`config.mk`:
```
export PLATFORM = asap7
export DESIGN_NAME = pll_lock_monitor
export DESIGN_NICKNAME = d
export VERILOG_FILES = /design/src/rtl/pll_lock_monitor.sv
export SDC_FILE = /design/constraint.sdc
export NUM_CORES = 1
export LEC_CHECK = 0
export CAP_MARGIN = 20
export CORE_MARGIN = 0.5
export CORE_UTILIZATION = 35
export CORNER = TC
export CTS_CLUSTER_DIAMETER = 25
export CTS_CLUSTER_SIZE = 8
export DETAILED_ROUTE_END_ITERATION = 7
export DONT_BUFFER_PORTS = 1
export HOLD_SLACK_MARGIN = 8.0
export RECOVER_POWER = 100
export SLEW_MARGIN = 20
export SYNTH_ARGS = -nofsm -noshare
export SYNTH_HDL_FRONTEND = slang
export SYNTH_SLANG_ARGS = --single-unit
```
`constraint.sdc`:
```
# times in ps, capacitances in fF
create_clock -name clock -period 380 [get_ports clock]
set_clock_uncertainty 15 [all_clocks]
set_input_delay 76 -clock clock [delete_from_list [all_inputs] [get_ports clock]]
set_output_delay 76 -clock clock [all_outputs]
set_load 10 [all_outputs]
```
`src/rtl/pll_lock_monitor.sv`:
```
// Frequency-lock monitor: measures PLL output clock cycles per reference oscillator period
// and compares the measurement against the programmed feedback ratio.
module pll_lock_monitor #(
  parameter int unsigned CNT_W    = 8,
  parameter int unsigned TOL      = 1,
  parameter int unsigned LOCK_CNT = 4
) (
  input  logic             clock,
  input  logic             reset,
  input  logic             enable,
  input  logic             osc,
  input  logic [4:0]       div,
  output logic [CNT_W-1:0] period,
  output logic             period_valid,
  output logic             locked,
  output logic             osc_lost
);

  localparam logic [1:0] StIdle = 2'd0;
  localparam logic [1:0] StArm  = 2'd1;
  localparam logic [1:0] StMeas = 2'd2;
  localparam logic [1:0] StLost = 2'd3;

  localparam logic [CNT_W-1:0] CntMax  = {CNT_W{1'b1}};
  localparam logic [CNT_W:0]   Tol     = (CNT_W+1)'(TOL);
  localparam logic [3:0]       LockCnt = 4'(LOCK_CNT);

  logic             sync1, sync2, sync3;
  logic             osc_edge;
  logic [1:0]       state;
  logic [CNT_W-1:0] count;
  logic [3:0]       match_cnt;
  logic [3:0]       match_inc;
  logic [CNT_W:0]   count_ext;
  logic [CNT_W:0]   div_ext;
  logic [CNT_W:0]   diff;
  logic             match;

  // Synchroniser runs regardless of enable so an edge is never invented on re-enable.
  always_ff @(posedge clock) begin
    if (reset) begin
      sync1 <= 1'b0;
      sync2 <= 1'b0;
      sync3 <= 1'b0;
    end else begin
      sync1 <= osc;
      sync2 <= sync1;
      sync3 <= sync2;
    end
  end

  assign osc_edge = sync2 & ~sync3;

  always_comb begin
    count_ext = {1'b0, count};
    div_ext   = (CNT_W+1)'(div);
    if (count_ext >= div_ext) begin
      diff = count_ext - div_ext;
    end else begin
      diff = div_ext - count_ext;
    end
    // div of 0 or 1 is not a usable ratio, so nothing may ever match it
    match     = (div >= 5'd2) && (diff <= Tol);
    match_inc = (match_cnt >= LockCnt) ? LockCnt : match_cnt + 4'd1;
  end

  always_ff @(posedge clock) begin
    if (reset || !enable) begin
      state        <= StIdle;
      count        <= '0;
      period       <= '0;
      period_valid <= 1'b0;
      locked       <= 1'b0;
      osc_lost     <= 1'b0;
      match_cnt    <= 4'd0;
    end else begin
      period_valid <= 1'b0;
      case (state)
        StIdle: begin
          state <= StArm;
        end
        StArm: begin
          if (osc_edge) begin
            count <= {{(CNT_W-1){1'b0}}, 1'b1};
            state <= StMeas;
          end
        end
        StMeas: begin
          // An edge on the saturating cycle still counts as a valid (maximal) period.
          if (osc_edge) begin
            period       <= count;
            period_valid <= 1'b1;
            count        <= {{(CNT_W-1){1'b0}}, 1'b1};
            if (match) begin
              match_cnt <= match_inc;
              locked    <= (match_inc == LockCnt);
            end else begin
              match_cnt <= 4'd0;
              locked    <= 1'b0;
            end
          end else if (count == CntMax) begin
            state     <= StLost;
            osc_lost  <= 1'b1;
            locked    <= 1'b0;
            match_cnt <= 4'd0;
          end else begin
            count <= count + {{(CNT_W-1){1'b0}}, 1'b1};
          end
        end
        StLost: begin
          if (osc_edge) begin
            count    <= {{(CNT_W-1){1'b0}}, 1'b1};
            osc_lost <= 1'b0;
            state    <= StMeas;
          end
        end
        default: begin
          state <= StIdle;
        end
      endcase
    end
  end

endmodule

```
==> metrics.sh, run 1 <==
HOLD_PATH.CLASS='in -> reg'
MAXUSEDROUTINGLAYER='M5'
POSTSYNTH.ASYNCRESETSHARE=0
DIE_H_UM=9.08
WORST-SLEW-PIN-TRANSITION_PS=108
GRT_SETUP_UNREPAIRED='no'
CTS_BUFFERS=3
DESIGN.CORE.AREA_UM2=62.6
SYNTH_SEQUENTIAL_AREA_RATIO=0.332
WORST_IR_DROP_VDD_uV=1620
YOSYS.AREA.TOP_TYPE_SHARE=0.332
LAYOUT.NETS=200
M4ROUTEDLENGTH_UM=25
POWER.STATIC_LEAKAGE_uW=0.0232
ROOT_BUFFER='BUFx2_ASAP7_75t_R'
FILLCELLCOUNT=334
CP_MAX_FO=7
DIE-AREA_UM2=82.4
STD_CELL_ROWS=29
DRV_SLEW=0
BOUNDARYPINS=20
CTS.SINK_COUNT=26
OUTCOME='finished, final reports clean'
FIN_CRIT_PS=370
POST_SYNTH_INSTANCE_AREA_UM2=22.8
CLOCKBUFFERDEPTH=2
MAXCAPVIOLATIONS=0
SYN-NUM-NETS=193
CLOCK_TREE.HTREE_LEVEL_COUNT=1
TIMING.HOLD.WORST_PATH_DEPTH=2
WORST-R2R-SETUP-SLACK_PS=10
MAXSLEWHEADROOM=0.662
CTS-RESIZED-GATES=0
FLIP_FLOP_AND_LATCH_COUNT_AFTER_SYNTHESIS=26
FRACTION_OF_FINAL_LAYOUT_CELLS_SIZED_BEYOND_DRIVE_STRENGTH_1=0.354
POSTROUTEWIRELENGTH_UM=395
PERIOD_SHARE=0.974
WORSTPATHREQUIRED_PS=405
NETLIST_TOP_CELLS_AREA='DFFHQNx1_ASAP7_75t_R, OA211x2_ASAP7_75t_R, NAND2x1_ASAP7_75t_R'
CELLPOWERDENSITY_nW_PER_UM2=5020
MAXCLOCKFREQUENCY_MHz=2700
WORST-ENDPOINT-ARRIVAL_PS=395
NUM_VIAS=1560
DP.CELLS=241
DP_HPWL_UM=309
WORSTSKEWPAIRLATENCY_PS=50
AREA_GROWTH_PCT=8.75
GRT.OVERFLOW.TOTAL=0
ANT_NETS=0
PORT_BUFFERS=0
FIN_WORST_HOLD_SLACK_PS=12.0
MIN-DELAY-START='enable'
FINALWEIGHTEDCONGESTION=0.554
SETUP-VIOLATIONS-FINAL=0
CRITICALPATHCATEGORY='reg -> reg'
CTS.CLK_SLEW.WORST_PATHS_PS=41
POST_SYNTHESIS_INSTANCE_TOTAL=184
FIRST_PASS_ITERS=3
SYNTH-MAIN-FF-CELL='DFFHQNx1_ASAP7_75t_R'
SEQUENTIAL_CELL_AREA_UM2=7.58
FINALHOLDVIOLATIONS=0
DETAIL_ROUTE.DRC_VIOLATIONS=0
GLOBAL_ROUTE.USAGE.TOTAL=0.0625
SYNTHESIS.YOSYS.WARNINGS=1
NETLIST.TOP_CELL.BY_AREA='DFFHQNx1_ASAP7_75t_R'
CHIPWIDTH_UM=9.08
FINALNONFILLERCELLS=247
YOSYSMOSTFREQUENTCELL='DFFHQNx1_ASAP7_75t_R'
WL_PER_CELL_UM=1.60
TIMING.RR.START='count[3]'
SYNTH.AVG_CELL_AREA_UM2=0.124
WORST_HOLD_PATH.ENDPOINT='state[1]'
WORST_SETUP_PATH_END_KIND='flip-flop'
GLOBAL_ROUTE_WIRE_LENGTH_BEFORE_REPAIR_UM=634
SYNTH_CELL_TYPE_COUNT=34
FINAL_CELL_AREA_UM2=24.8
SETUP.WORST_PATH.START_CLASS='flip-flop'
REPORT.POWER.TOTAL_uW=125
NUMBER_OF_GLOBAL_ROUTE_VIAS_BEFORE_REPAIR=1382
ANTENNA-DIODE-COUNT=0
ROUTED-WL-M3_UM=195
MULTIINPUTGATEAREA_UM2=13.4
TIMING.RR.END='match_cnt[0]'
INITIAL_CORE_UTIL=0.365
DR.FIRST_ITER.DRC_COUNT=37
VIA_DENSITY_PER_INSTANCE=6.32
POSTPLACECELLAREA_UM2=24.4
DETAIL_ROUTE.WIRELENGTH.M2_UM=158
SYNTH.TOP_CELLS.BY_COUNT='DFFHQNx1_ASAP7_75t_R, INVx1_ASAP7_75t_R, NAND2x1_ASAP7_75t_R, AND2x2_ASAP7_75t_R, OA211x2_ASAP7_75t_R'
TRITONCTS_CLOCK_TREE='done'
MAXIMUM_NUMBER_OF_PINS_ON_ONE_NET_BEFORE_GLOBAL_ROUTE_REPAIR=18
SETUP_TOTAL_NEGATIVE_SLACK_PS=0
WORST_R2R_PATH_DEPTH=8
-- worst max-delay path, cell delays in order, from the launching register on --
cell and delay (ps):
DFFHQNx1_ASAP7_75t_R 78, OA22x2_ASAP7_75t_R 38, OA21x2_ASAP7_75t_R 34, OA211x2_ASAP7_75t_R 40, AO22x1_ASAP7_75t_R 28, XNOR2x2_ASAP7_75t_R 31
AND3x1_ASAP7_75t_R 31, AND5x1_ASAP7_75t_R 43, OA21x2_ASAP7_75t_R 22
-- registers in the layout (all words and copies together) (netlist names), 2 cells and up --
register / cells
count: 8
period: 8
match_cnt: 2
state: 2
-- how the worst max path moves through the flow --
| stage | start | end | cells after the start |
|---|---|---|---|
| detailed placement | div[0] | match_cnt[0] | 8 |
| floorplan | div[0] | match_cnt[0] | 8 |
| finish | count[3] | match_cnt[0] | 8 |
| global route | count[1] | count[3] | 9 |
| global placement | div[0] | match_cnt[0] | 8 |
| CTS | count[3] | match_cnt[0] | 8 |
-- through the flow --
stage                     setup WS (ps)  utilization
after floorplan                    19.5            -
after global placement             8.28        0.390
after detailed placement           9.14        0.390
after CTS                          9.19        0.395
after global routing               1.68        0.397
final                              10.0        0.397
-- area by class of cell --
| class | instances | share of cell area |
|---|---|---|
| multi-input combinational | 127 | 0.541 |
| tap | 58 | 0.0681 |
| inverter | 22 | 0.0388 |
| timing repair buffer | 11 | 0.0376 |
| clock buffer | 3 | 0.00881 |
| sequential | 26 | 0.305 |
-- timing repair --
item	in CTS	in global routing
hold buffers	2	0
setup buffers	0	1
hold endpoints to repair	3	0
setup endpoints to repair	0	2
-- cells in the final DEF, fill, tap and decap left out, types with 4 or more instances in the layout --
cell type,count
OA21x2_ASAP7_75t_R,11
INVx1_ASAP7_75t_R,22
AOI21x1_ASAP7_75t_R,5
NAND2x1_ASAP7_75t_R,13
DFFHQNx1_ASAP7_75t_R,26
BUFx3_ASAP7_75t_R,9
OAI21x1_ASAP7_75t_R,8
AND3x1_ASAP7_75t_R,9
BUFx2_ASAP7_75t_R,5
AND2x2_ASAP7_75t_R,12
OR2x2_ASAP7_75t_R,4
NOR2x1_ASAP7_75t_R,7
AO21x1_ASAP7_75t_R,10
OA211x2_ASAP7_75t_R,12
OR3x1_ASAP7_75t_R,7
OR4x1_ASAP7_75t_R,4
-- logic make-up after synthesis --
family / count (synthesis) / synth area share
AOI/OAI and AO/OA: 54 / 0.264
xor gates and xnor gates: 7 / 0.0498
adders and majority gates: 2 / 0.0115
buffers and inverters: 31 / 0.0792
DFF: 26 / 0.332
and+or+nand+nor: 64 / 0.264
-- per-layer routing --
metal | vias up | GRT usage
M1 | 642 | -
M2 | 839 | 0.142
M3 | 59 | 0.125
M4 | 20 | 0.0187
M5 | 0 | 0.0167
M6 | 0 | 0
M7 | - | 0
-- power by group --
group	total, µW	internal, µW	switching, µW
Sequential	81.3	80.7	0.541
Combinational	12.1	5.85	6.28
Clock	31.2	8.31	22.9
Total	125	94.9	29.7
(Power assumes the default switching activity.)
==> inputs of run 2 (changes only) <==
- ABC_CLOCK_PERIOD_IN_PS: not set -> 330
- BUFFER_PORTS_ARGS: not set -> -buffer_cell BUFx2_ASAP7_75t_R
- DONT_BUFFER_PORTS: 1 -> not set
- clock period: 380 -> 330 ps (I/O delays scaled with it)
==> run 2 against run 1 <==
  * The flow now finishes with violations (negative setup slack)
  * Combinational power grew 69%
  * Flip-flop and latch count is the same
  * Die area unchanged
  * Critical path depth unchanged
  * Maximum frequency up 6.3%
  * Sequential share of layout area shrank 3.7 points
  * Total power rose by 21%
  * Worst setup slack got worse by 28 ps
  * Register-to-register slack worse by 28 ps
  * Core utilization is 5.4 points higher
  * Count of clock-buffer cells in the layout unchanged
  * Largest cell class unchanged
==> metrics.sh, run 2 (synthesis gave the netlist of run 1 again) <==
POWER.STATIC_LEAKAGE_uW=0.0286
DRV_SLEW=0
FINALHOLDVIOLATIONS=0
DESIGN.CORE.AREA_UM2=62.6
ANTENNA-DIODE-COUNT=0
WORSTPATHREQUIRED_PS=356
WORST_IR_DROP_VDD_uV=1380
TRITONCTS_CLOCK_TREE='done'
FIN_WORST_HOLD_SLACK_PS=12.0
DETAIL_ROUTE.DRC_VIOLATIONS=0
SETUP_TOTAL_NEGATIVE_SLACK_PS=-75.5
FILLCELLCOUNT=352
NUM_VIAS=1726
GRT.OVERFLOW.TOTAL=0
PATH_BUF_INV=0
TIMING.CRITICAL_PATH.MODE_CELL='OA211x2_ASAP7_75t_R'
REG_TOP3='count: 8 flops, period: 8 flops'
DP_HPWL_UM=329
OUTCOME='finished, violations left'
FINALWEIGHTEDCONGESTION=0.576
DIE_H_UM=9.08
CELLPOWERDENSITY_nW_PER_UM2=5340
FINAL_CELL_AREA_UM2=28.2
NUMBER_OF_GLOBAL_ROUTE_VIAS_BEFORE_REPAIR=1586
VIOLATIONS='negative setup slack'
CPMAXSTAGEDELAYCELL='DFFHQNx1_ASAP7_75t_R'
SEQUENTIAL_CELL_AREA_UM2=7.58
HOLD_PATH.CLASS='in -> reg'
CTS_BUFFERS=3
DP.CELLS=277
WL_PER_CELL_UM=1.42
MAXSLEWHEADROOM=0.842
CHIPWIDTH_UM=9.08
GLOBAL_ROUTE_WIRE_LENGTH_BEFORE_REPAIR_UM=671
POSTPLACECELLAREA_UM2=27.3
DIE-AREA_UM2=82.4
FIRST_PASS_ITERS=4
GRT_SETUP_UNREPAIRED='yes'
PERIOD_SHARE=1.06
CLOCKBUFFERDEPTH=2
MAXCLOCKFREQUENCY_MHz=2870
INITIAL_CORE_UTIL=0.365
LAYOUT.CELLS.MOST_COMMON='BUFx3_ASAP7_75t_R'
LAYOUT.NETS=240
CP_MAX_FO=6
CTS.SINK_COUNT=26
MAX_STAGE_DELAY_PS=68
DP_SLACK_PS=-40.8
CP_CELL_SEQUENCE='OA211x2, OA31x2, OA211x2, AO22x2, XNOR2x2, AND3x1, AND5x1, OA21x2'
POSTROUTEWIRELENGTH_UM=407
WORST_SETUP_PATH_END_KIND='flip-flop'
MULTIINPUTGATEAREA_UM2=13.6
VIA_DENSITY_PER_INSTANCE=6.01
DR.FIRST_ITER.DRC_COUNT=24
WORSTSKEWPAIRLATENCY_PS=50
MOST-COMMON-LAYOUT-CELLS='BUFx3_ASAP7_75t_R, DFFHQNx1_ASAP7_75t_R, BUFx2_ASAP7_75t_R'
MAXIMUM_NUMBER_OF_PINS_ON_ONE_NET_BEFORE_GLOBAL_ROUTE_REPAIR=14
SETUP-VIOLATIONS-FINAL=9
ANT_NETS=0
ROOT_BUFFER='BUFx2_ASAP7_75t_R'
MAXCAPVIOLATIONS=0
FIN_CRIT_PS=348
FRACTION_OF_FINAL_LAYOUT_CELLS_SIZED_BEYOND_DRIVE_STRENGTH_1=0.476
CRITICAL_PATH.TOP_DELAY_FAMILY='compound AO/OA/AOI/OAI gates'
CTS.CLK_SLEW.WORST_PATHS_PS=41
WORST-ENDPOINT-ARRIVAL_PS=375
PORT_BUFFERS=19
BOUNDARYPINS=20
GLOBAL_ROUTE.USAGE.TOTAL=0.0658
SETUP.WORST_PATH.START_CLASS='flip-flop'
CRITICALPATHCATEGORY='reg -> reg'
CLOCK_TREE.HTREE_LEVEL_COUNT=1
WORST-SLEW-PIN-TRANSITION_PS=50.7
AREA_GROWTH_PCT=23.6
FINALNONFILLERCELLS=287
TIMING.FINAL.WS_SETUP_PS=-18.2
STD_CELL_ROWS=29
[run 2: cell count changes in the layout (fill, tap and decap cells not counted), sizes merged]
cell and change:
BUF +40
[run 2: area by class of cell]
| class | instances | share of cell area |
|---|---|---|
| multi-input combinational | 127 | 0.481 |
| inverter | 22 | 0.0341 |
| timing repair buffer | 51 | 0.149 |
| sequential | 26 | 0.269 |
| clock buffer | 3 | 0.00775 |
| tap | 58 | 0.0599 |
[run 2: worst reg2reg max path: stages (launching register included)]
cell	delay (ps)
DFFHQNx1_ASAP7_75t_R	68
OA211x2_ASAP7_75t_R	40
OA31x2_ASAP7_75t_R	34
OA211x2_ASAP7_75t_R	35
AO22x2_ASAP7_75t_R	26
XNOR2x2_ASAP7_75t_R	29
AND3x1_ASAP7_75t_R	30
AND5x1_ASAP7_75t_R	40
OA21x2_ASAP7_75t_R	22
[run 2: report_power, final]
group | switching (µW) | internal [µW] | total [µW]
clock network | 27.1 | 9.58 | 36.7
registers | 0.601 | 92.9 | 93.5
logic | 9.89 | 10.5 | 20.4
total | 37.6 | 113 | 151
[run 2: path summary, 6_finish.rpt]
| path | from | to | slack, ps | cells after the start |
|---|---|---|---|---|
| hold reg to reg | sync1 | sync2 | 32 | 1 |
| setup / recovery | count[1] | match_cnt[0] | -18 | 8 |
| hold / removal | osc | sync1 | 12 | 2 |
| setup reg to reg | count[1] | match_cnt[0] | -18 | 8 |
[run 2: per-layer routing]
layer	share of wire	GRT usage	up-vias	routed length, µm
M1	-	-	721	-
M2	0.40	0.148	918	164
M3	0.51	0.137	70	209
M4	0.054	0.0176	17	22
M5	0.022	0.0151	0	9
M6	0	0	0	0
M7	0	0	-	0
[run 2: per-stage QoR]
stage	power, µW	util
after CTS	151	0.446
final	151	0.451
after global placement	118	0.436
after global routing	154	0.451
after detailed placement	118	0.436
after floorplan	111	-
[run 2: what timing repair did]
| item | 4_1_cts | 5_1_grt |
|---|---|---|
| pin swaps | 2 | 5 |
| hold endpoints to repair | 2 | 0 |
| hold buffers | 1 | 0 |
| setup buffers | 2 | 4 |
| gates resized for setup | 2 | 1 |
| setup endpoints to repair | 8 | 10 |
==> inputs of run 3 (changes only) <==
- CELL_PAD_IN_SITES_DETAIL_PLACEMENT: not set -> 1
- CELL_PAD_IN_SITES_GLOBAL_PLACEMENT: not set -> 2
- CORE_UTILIZATION: 35 -> 34
- PLACE_DENSITY_LB_ADDON: not set -> 0.1
==> run 3 against run 2 <==
  * The run still ends with negative setup slack unresolved
  * Sequential share of layout area decreased by 0.73 points
  * Hold slack improved by 1.9 ps
  * Die area increased by 2.6%
  * Design area increased by 2.8%
  * Register-to-register slack about the same
  * Critical endpoint unchanged
  * Highest routed layer unchanged
==> metrics.sh, run 3 (synthesis gave the netlist of run 1 again) <==
OUTCOME='finished, violations left'
VIOLATIONS='negative setup slack'
WORST-ENDPOINT-ARRIVAL_PS=378
CP_MAX_FO=5
ANTENNA-DIODE-COUNT=0
BOUNDARYPINS=20
FILLCELLCOUNT=456
HOLD_PATH.CLASS='in -> reg'
INITIAL_CORE_UTIL=0.346
CELLPOWERDENSITY_nW_PER_UM2=5370
TIMING.FINAL.WS_SETUP_PS=-18.0
M4ROUTEDLENGTH_UM=18
VIA_DENSITY_PER_INSTANCE=6.09
ROOT_BUFFER='BUFx2_ASAP7_75t_R'
DRV_SLEW=0
CPMAXSTAGEDELAYCELL='DFFHQNx1_ASAP7_75t_R'
GRT.OVERFLOW.TOTAL=0
PERIOD_SHARE=1.05
MAXIMUM_NUMBER_OF_PINS_ON_ONE_NET_BEFORE_GLOBAL_ROUTE_REPAIR=16
ROUTED-WL-M3_UM=245
POWER.SWITCHING_FRACTION=0.265
WORSTSKEWPAIRLATENCY_PS=54
MAXCLOCKFREQUENCY_MHz=2870
COMBPWRFRAC=0.135
NUMBER_OF_GLOBAL_ROUTE_VIAS_BEFORE_REPAIR=1773
WORST-SLEW-PIN-TRANSITION_PS=55.1
WORSTPATHREQUIRED_PS=360
LAYOUT.NETS=242
FIN_CRIT_PS=348
TIMING.CRITICAL_PATH.MODE_CELL='OA211x2_ASAP7_75t_R'
CHIPWIDTH_UM=9.19
DP_SLACK_PS=-44.7
POSTROUTEWIRELENGTH_UM=485
DIE_H_UM=9.19
DR.FIRST_ITER.DRC_COUNT=34
NET-SWITCHING-POWER_uW=41.2
CTS.SINK_COUNT=26
FRACTION_OF_FINAL_LAYOUT_CELLS_SIZED_BEYOND_DRIVE_STRENGTH_1=0.491
GRT_SETUP_UNREPAIRED='yes'
P_INT_uW=114
TRITONCTS_CLOCK_TREE='done'
GLOBAL_ROUTE_WIRE_LENGTH_BEFORE_REPAIR_UM=791
MAX_STAGE_DELAY_PS=69
CLOCKBUFFERDEPTH=2
POWER.SEQUENTIAL.FRACTION=0.601
NUM_VIAS=1779
DIE-AREA_UM2=84.5
FINALHOLDVIOLATIONS=0
POSTPLACECELLAREA_UM2=27.4
POWER.STATIC_LEAKAGE_uW=0.0300
ANT_NETS=0
DETAIL_ROUTE.WIRELENGTH.M2_UM=201
MAXSLEWHEADROOM=0.828
CTS_BUFFERS=3
SETUP-VIOLATIONS-FINAL=6
PORT_BUFFERS=19
WL_PER_CELL_UM=1.66
MOST-COMMON-LAYOUT-CELLS='BUFx3_ASAP7_75t_R, DFFHQNx1_ASAP7_75t_R, BUFx2_ASAP7_75t_R'
CP_CELL_SEQUENCE='OA211x2, OA31x2, OA211x2, AO22x2, XNOR2x2, AND3x4, AND5x2, OA21x2'
GLOBAL_ROUTE.USAGE.TOTAL=0.0731
CRITICALPATHCATEGORY='reg -> reg'
FINAL_CELL_AREA_UM2=29.0
DESIGN.CORE.AREA_UM2=66.0
CTS.CLK_SLEW.WORST_PATHS_PS=50
DETAIL_ROUTE.DRC_VIOLATIONS=0
DP_HPWL_UM=396
WORST_IR_DROP_VDD_uV=1430
AREA_GROWTH_PCT=27.1
REG_TOP3='count: 8 flops, period: 8 flops'
FIRST_PASS_ITERS=2
P_CLK_FRAC=0.264
WORST_SETUP_PATH_END_KIND='flip-flop'
SETUP.WORST_PATH.START_CLASS='flip-flop'
CLOCK_TREE.HTREE_LEVEL_COUNT=1
LAYOUT.CELLS.MOST_COMMON='BUFx3_ASAP7_75t_R'
FINALWEIGHTEDCONGESTION=0.551
MAXCAPVIOLATIONS=0
MAXUSEDROUTINGLAYER='M5'
STD_CELL_ROWS=30
-- run 3: cell count changes in the layout (fill, tap and decap cells not counted), sizes merged --
| cell | change |
|---|---|
| INV | +1 |
| BUF | +2 |
-- run 3: area by class of cell --
cell class	instances	area, µm²	area share
inverters	22	0.962	0.0332
clock inverters	1	0.0729	0.00251
flip-flops and latches	26	7.58	0.261
clock buffers	3	0.219	0.00754
repair buffers	53	4.51	0.155
well taps	60	1.75	0.0603
multi-input cells	127	13.9	0.480
-- run 3: per-layer routing --
metal / global-route usage / vias to the layer above
M1: - / 727
M2: 0.167 / 965
M3: 0.149 / 67
M4: 0.0119 / 20
M5: 0.0268 / 0
M6: 0 / 0
M7: 0 / -
-- run 3: worst paths after layout --
kind	start	to	slack, ps	cells after the start
worst max-delay path	count[1]	match_cnt[0]	-18	8
worst min-delay path	enable	state[1]	14	3
worst max register to register	count[1]	match_cnt[0]	-18	8
worst min register to register	sync1	sync2	33	1
-- run 3: worst max-delay path, delay by kind of cell, from the launching register on --
kind	cells	cell delay, ps
AOI/OAI and AO/OA	5	159
DFF	1	69
and+or+nand+nor	2	65
xor gates and xnor gates	1	31
-- run 3: metrics by stage --
stage          hold WS, ps  setup TNS [ps]  total power (µW)  cells   util
6_report              13.9           -58.6               156    292  0.439
5_1_grt               12.8            -132               160    292  0.439
4_1_cts               13.5           -37.6               156    287  0.427
3_5_place_dp          35.2            -107               117    280  0.415
3_3_place_gp          33.5           -94.4               117    280  0.415
2_1_floorplan         32.7           -62.2               111    184      -
-- run 3: power groups by stage --
stage / Clock [µW] / Combinational [µW] / Sequential, µW
after detailed placement: 0 / 19.6 / 97.9
after global placement: 0 / 19.3 / 97.9
final: 41.1 / 21.1 / 93.6
after global routing: 44.4 / 22.2 / 93.6
after floorplan: 0 / 12.7 / 97.8
after CTS: 42.0 / 20.7 / 93.6
-- run 3: timing repair --
item | CTS | global route
endpoints found under the hold margin | 3 | 0
setup buffers | 1 | 5
gates resized for setup | 3 | 3
endpoints found under the setup margin | 5 | 7
hold buffers | 2 | 0
pin swaps | 0 | 10
